===== src/rtl/truth_table_extractor.sv =====
// truth_table_extractor
//   Recovers the truth-table code of an N_IN-input, single-output combinational
//   circuit. Each input row is driven in turn, dut_out is ignored for
//   SETTLE_CYCLES edges, then sampled on SAMPLES edges and majority voted.
//   Row 0 (all inputs low) lands in the MSB of the code. The recovered code is
//   optionally compared against an expected code captured at start.
// Ports
//   clk, rst    rising-edge clock, asynchronous active-high reset
//   start       begin extraction (accepted only when idle)
//   exp_code    expected code, captured when start is accepted
//   dut_out     output of the circuit under characterisation
//   in_drive    circuit inputs, in_drive[N_IN-1] is the row MSB
//   busy        high from start acceptance until done
//   done        one-cycle pulse when tt_code is updated
//   tt_code     recovered code, held until the next done
//   match       tt_code equals the captured exp_code (valid while code_valid)
//   code_valid  high once any extraction has completed since reset
module truth_table_extractor #(
  parameter int N_IN          = 3,
  parameter int SETTLE_CYCLES = 4,
  parameter int SAMPLES       = 3
) (
  input  logic                 clk,
  input  logic                 rst,
  input  logic                 start,
  input  logic [2**N_IN-1:0]   exp_code,
  input  logic                 dut_out,
  output logic [N_IN-1:0]      in_drive,
  output logic                 busy,
  output logic                 done,
  output logic [2**N_IN-1:0]   tt_code,
  output logic                 match,
  output logic                 code_valid
);

  localparam int unsigned W  = 2**N_IN;
  localparam int unsigned SW = (SETTLE_CYCLES > 1) ? $clog2(SETTLE_CYCLES) : 1;
  localparam int unsigned CW = (SAMPLES > 1) ? $clog2(SAMPLES) : 1;
  localparam int unsigned VW = $clog2(SAMPLES + 1);

  typedef enum logic [1:0] {S_IDLE, S_SETTLE, S_SAMPLE, S_DONE} state_t;

  state_t          state_q, state_d;
  logic [N_IN:0]   row_q, row_d;
  logic [SW-1:0]   settle_q, settle_d;
  logic [CW-1:0]   samp_q, samp_d;
  logic [VW-1:0]   ones_q, ones_d;
  logic [W-1:0]    shadow_q, shadow_d;
  logic [W-1:0]    exp_q, exp_d;
  logic [W-1:0]    tt_q, tt_d;
  logic            match_q, match_d;
  logic            valid_q, valid_d;
  logic            busy_q, busy_d;
  logic            done_q, done_d;

  // Vote including the sample taken on the current edge.
  logic [VW:0]     ones_sum;
  logic            row_bit;
  logic [N_IN-1:0] bit_idx;
  logic [W-1:0]    shadow_bit;

  always_comb begin
    ones_sum   = {1'b0, ones_q} + (VW+1)'(dut_out);
    row_bit    = ones_sum > (VW+1)'(SAMPLES / 2);
    // W-1-r equals the bitwise inverse of r for r < W.
    bit_idx    = ~row_q[N_IN-1:0];
    shadow_bit = shadow_q;
    shadow_bit[bit_idx] = row_bit;

    state_d  = state_q;
    row_d    = row_q;
    settle_d = settle_q;
    samp_d   = samp_q;
    ones_d   = ones_q;
    shadow_d = shadow_q;
    exp_d    = exp_q;
    tt_d     = tt_q;
    match_d  = match_q;
    valid_d  = valid_q;
    busy_d   = busy_q;
    done_d   = 1'b0;

    case (state_q)
      S_IDLE: begin
        if (start) begin
          busy_d   = 1'b1;
          row_d    = '0;
          exp_d    = exp_code;
          shadow_d = '0;
          settle_d = '0;
          samp_d   = '0;
          ones_d   = '0;
          state_d  = (SETTLE_CYCLES == 0) ? S_SAMPLE : S_SETTLE;
        end
      end
      S_SETTLE: begin
        if (settle_q == SW'(SETTLE_CYCLES - 1)) begin
          settle_d = '0;
          state_d  = S_SAMPLE;
        end else begin
          settle_d = settle_q + 1'b1;
        end
      end
      S_SAMPLE: begin
        if (samp_q == CW'(SAMPLES - 1)) begin
          samp_d   = '0;
          ones_d   = '0;
          shadow_d = shadow_bit;
          if (row_q == (N_IN+1)'(W - 1)) begin
            tt_d    = shadow_bit;
            match_d = (shadow_bit == exp_q);
            valid_d = 1'b1;
            done_d  = 1'b1;
            busy_d  = 1'b0;
            row_d   = '0;
            state_d = S_DONE;
          end else begin
            row_d   = row_q + 1'b1;
            state_d = (SETTLE_CYCLES == 0) ? S_SAMPLE : S_SETTLE;
          end
        end else begin
          samp_d = samp_q + 1'b1;
          ones_d = ones_sum[VW-1:0];
        end
      end
      // Holds off a start arriving in the same cycle as done.
      S_DONE:  state_d = S_IDLE;
      default: state_d = S_IDLE;
    endcase
  end

  always_ff @(posedge clk or posedge rst) begin
    if (rst) begin
      state_q  <= S_IDLE;
      row_q    <= '0;
      settle_q <= '0;
      samp_q   <= '0;
      ones_q   <= '0;
      shadow_q <= '0;
      exp_q    <= '0;
      tt_q     <= '0;
      match_q  <= 1'b0;
      valid_q  <= 1'b0;
      busy_q   <= 1'b0;
      done_q   <= 1'b0;
    end else begin
      state_q  <= state_d;
      row_q    <= row_d;
      settle_q <= settle_d;
      samp_q   <= samp_d;
      ones_q   <= ones_d;
      shadow_q <= shadow_d;
      exp_q    <= exp_d;
      tt_q     <= tt_d;
      match_q  <= match_d;
      valid_q  <= valid_d;
      busy_q   <= busy_d;
      done_q   <= done_d;
    end
  end

  assign in_drive   = row_q[N_IN-1:0];
  assign busy       = busy_q;
  assign done       = done_q;
  assign tt_code    = tt_q;
  assign match      = match_q;
  assign code_valid = valid_q;

endmodule


===== config.mk =====
export PLATFORM = asap7
export DESIGN_NAME = truth_table_extractor
export DESIGN_NICKNAME = d
export VERILOG_FILES = /design/src/rtl/truth_table_extractor.sv
export SDC_FILE = /design/constraint.sdc
export NUM_CORES = 1
export LEC_CHECK = 0
export ABC_AREA = 1
export BUFFER_PORTS_ARGS = -buffer_cell BUFx2_ASAP7_75t_R
export CAP_MARGIN = 40
export CORE_MARGIN = 0.75
export CORE_UTILIZATION = 66
export CORNER = BC
export CTS_BUF_LIST = BUFx2_ASAP7_75t_R
export DETAILED_ROUTE_END_ITERATION = 10
export GPL_ROUTABILITY_DRIVEN = 0
export PLACE_DENSITY = 0.89
export SYNTH_ARGS = -nofsm -noshare
export SYNTH_HDL_FRONTEND = slang
export SYNTH_SLANG_ARGS = --single-unit

===== constraint.sdc =====
# times in ps, capacitances in fF
create_clock -name clk -period 280 [get_ports clk]
set_input_delay 14 -clock clk [delete_from_list [all_inputs] [get_ports clk]]
set_output_delay 14 -clock clk [all_outputs]
set_load 5 [all_outputs]

==> impl_metrics.py <==
metrics = {
    "status": {
        "status": "completed",
    },
    "sta": {
        "max_freq_mhz": 4130,
        "tns_ps": 0,
        "slew_headroom_pct": 70.7,
        "slew_violations": 0,
        "min_period_ps": 242,
        "skew_ps": 4.45,
        "hold_viol": 0,
        "worst_pin_slew_ps": 93.6,
        "setup_viol": 0,
        "rsz0062_at_grt": "no",
        "period_share_pct": 86.5,
    },
    "routing": {
        "ant_nets": 0,
        "m2Wirelength_um": 217,
        "via_per_inst": 6.23,
        "wl_m4_um": 58,
        "wl_m3_um": 324,
        "drc": 0,
        "finalWirelength_um": 612,
        "drt-initial-drc-count": 17,
        "dr.pass1.iters": 3,
        "routedWlPerCell_um": 1.56,
        "vias": 2450,
    },
    "setup_path": {
        "worstSetupEndpointType": "flop",
        "r2r_setup_slack_ps": 38,
        "crit_end": "row_q[2]",
        "r2r_cells": 8,
        "r2r-end": "row_q[2]",
        "crit_slowest_cell": "DFFASRHQNx1",
        "critPathKind": "reg2reg",
        "r2r-start": "state_q[0]",
        "worst-path-buf-inv": 3,
        "critPathTopFamily": "simple AND/OR/NAND/NOR gates",
        "path_cells": "INVx2 -> NOR2x1 -> NAND2x1 -> INVx1 -> NOR2x1 -> INVx1 -> AO21x1 -> AND2x2",
        "crit_cells": 8,
        "startpoint_type": "flop",
        "max_stage_delay_ps": 56,
        "worst-path-max-fanout": 14,
        "crit_required_ps": 317,
        "cp.arrival_ps": 279,
        "cp-startpoint": "state_q[0]",
    },
    "place": {
        "port_buffers": 26,
        "dp_cells": 367,
        "hpwl_um": 451,
        "placed_area_um2": 39.2,
    },
    "power": {
        "clkPwrFrac_pct": 13.5,
        "power_frac_comb_pct": 47.1,
        "p_per_area_nw_per_um2": 17800,
        "ir_drop_uv": 3740,
        "internal_power_uw": 407,
        "p_seq_share_pct": 39.5,
        "switching_share_pct": 44.4,
        "p_leak_uw": 0.0191,
        "p_switching_uw": 324,
    },
    "grt": {
        "grt_pass1_vias": 2302,
        "grt-ovfl-total": 0,
        "grt_use_total_pct": 10.6,
        "grt_pass1_wl_um": 1040,
        "grt_max_degree": 41,
    },
    "layout": {
        "antenna_cells": 0,
        "stdcell_count": 393,
        "syn_to_final_growth_pct": 17.9,
        "final_nets": 352,
        "design_area_um2": 41.1,
        "drive_above_1_share_pct": 25.8,
    },
    "synthesis": {
        "synth.distinct_cells": 30,
        "synth_area_per_cell_um2": 0.136,
        "synth_seq_cells": 40,
        "syn_area_um2": 34.9,
        "ys_top_cells_by_area": "DFFASRHQNx1, NOR2x1, AO21x1, INVx1, OAI21x1",
        "synth-seq-area-share_pct": 43.5,
        "synthArstFlopShare_pct": 100,
        "ys.flop_type": "DFFASRHQNx1",
        "ys_warn_count": 1,
        "synth_top_area_cell": "DFFASRHQNx1",
        "yosys.area.top_type_share_pct": 43.5,
        "synthCells": 256,
    },
    "cts": {
        "cts_buffer_depth": 2,
        "htree_num_levels": 2,
        "cts_resized": 0,
        "cts_made_buffers": 5,
        "clock_tree.root_cell": "BUFx2",
        "cts_tree": "built",
        "postCtsSetupBuffers": 0,
        "worstSkewPairLatency_ps": 40,
        "clk_pin_slew_ps": 28,
        "clock_sinks": 40,
    },
    "min_path": {
        "hp-class": "in2reg",
        "min_path_cells": 4,
    },
    "floorplanning": {
        "die_h_um": 8.77,
        "die_area_um2": 76.9,
        "die_w_um": 8.77,
        "num_rows": 26,
        "start_util_pct": 68.6,
        "coreArea_um2": 50.8,
        "io_pins": 27,
    },
    "flow_run": {
        "cap_violations": 0,
    },
}
==> tightest hold or removal path, stage by stage <==
cell and delay, ps:
BUFx2 10, BUFx2 13, OA21x2 17, AOI22x1 8
==> layout make-up <==
cell class | count | area (um^2)
clock inverter | 3 | 0.175
timing repair buffer | 49 | 3.65
clock buffer | 5 | 0.365
multi-input combinational | 156 | 16.3
tap | 52 | 1.52
inverter | 48 | 2.22
fill | 229 | 9.70
tie | 40 | 1.75
sequential | 40 | 15.2
==> kinds of logic after synthesis <==
| group | count (synthesis) | share of synthesized area, % |
|---|---|---|
| AO/OA/AOI/OAI | 69 | 20.9 |
| XOR/XNOR | 1 | 0.502 |
| buffers and inverters | 59 | 9.70 |
| flip-flops | 40 | 43.5 |
| other | 1 | 0.125 |
| AND/OR/NAND/NOR | 86 | 25.3 |
==> routing by layer <==
metal	vias to the layer above	share of wire, %	global-route usage (%)
M1	933	-	-
M2	1334	35	23.7
M3	167	53	22.7
M4	16	9.5	2.52
M5	0	2.0	2.71
M6	0	0	0
M7	-	0	0
==> metrics by stage <==
| step | util [%] | worst slack [ps] | hold WS [ps] | power [uW] |
|---|---|---|---|---|
| 2_1_floorplan | - | 101 | 16.9 | 590 |
| 3_3_place_gp | 77.3 | 53.3 | 28.6 | 621 |
| 3_5_place_dp | 77.3 | 47.2 | 28.9 | 627 |
| 4_1_cts | 80.8 | 42.1 | 0.169 | 727 |
| 5_1_grt | 80.9 | 26.9 | 6.70 | 757 |
| 6_report | 80.9 | 37.9 | 7.51 | 731 |
==> worst min-delay path by stage <==
stage / from / end / slack (ps)
6_report: start / settle_q[1] / 8
5_1_grt: exp_code[7] / exp_q[7] / 7
4_1_cts: rst / exp_q[4] / 0.2
3_5_place_dp: exp_code[1] / exp_q[1] / 29
3_3_place_gp: exp_code[1] / exp_q[1] / 29
2_1_floorplan: exp_code[0] / exp_q[0] / 17
==> flip-flops by register name (all words and copies together), names as in the netlist, 2 cells and up <==
name and flops:
ones_q 2, state_q 2, shadow_q 8, tt_code 8, samp_q 2, settle_q 2
exp_q 8, row_q 4
==> placed cells by master, fill, tap and decap left out <==
cell / n
NAND3x1: 7
NAND2x2: 2
AND3x1: 5
OA21x2: 7
INVx2: 5
AND2x4: 1
NAND3x2: 1
BUFx2: 49
TIEHIx1: 40
AO22x1: 6
BUFx3: 5
AO21x2: 6
DFFASRHQNx1: 40
OR4x1: 2
NAND2x1: 13
INVx1: 44
AND2x2: 6
NOR3x1: 2
AO32x1: 3
AO21x1: 24
AOI21x1: 7
AOI22x1: 1
INVx3: 1
XOR2x1: 1
NOR2x2: 4
INVx5: 1
OAI21x1: 15
NOR2x1: 43
==> cell usage after synthesis (2+ instances only) <==
library cell  instances
AND3x1                5
OAI21x1              15
NOR3x1                2
NAND3x1               7
DFFASRHQNx1          40
AND2x2                6
AO22x1                6
OR4x1                 2
BUFx2                 6
INVx2                 2
BUFx3                 2
INVx1                44
NAND2x2               2
AO21x2                6
NOR2x2                4
BUFx6f                2
NOR2x1               43
AO21x1               24
NAND2x1              13
AO32x1                3
OA21x2                7
AOI21x1               7
==> power groups by stage <==
stage | clock (uW) | sequential [uW] | combinational [uW]
2_1_floorplan | 0 | 288 | 302
3_3_place_gp | 0 | 292 | 330
3_5_place_dp | 0 | 293 | 334
4_1_cts | 99.0 | 287 | 341
6_report | 98.4 | 288 | 344
5_1_grt | 105 | 292 | 361
==> repair_timing <==
action,CTS,global route
hold buffers,17,1
hold endpoints to repair,9,2
setup endpoints to repair,0,0
Note: power is estimated with default switching activity, not from simulation.
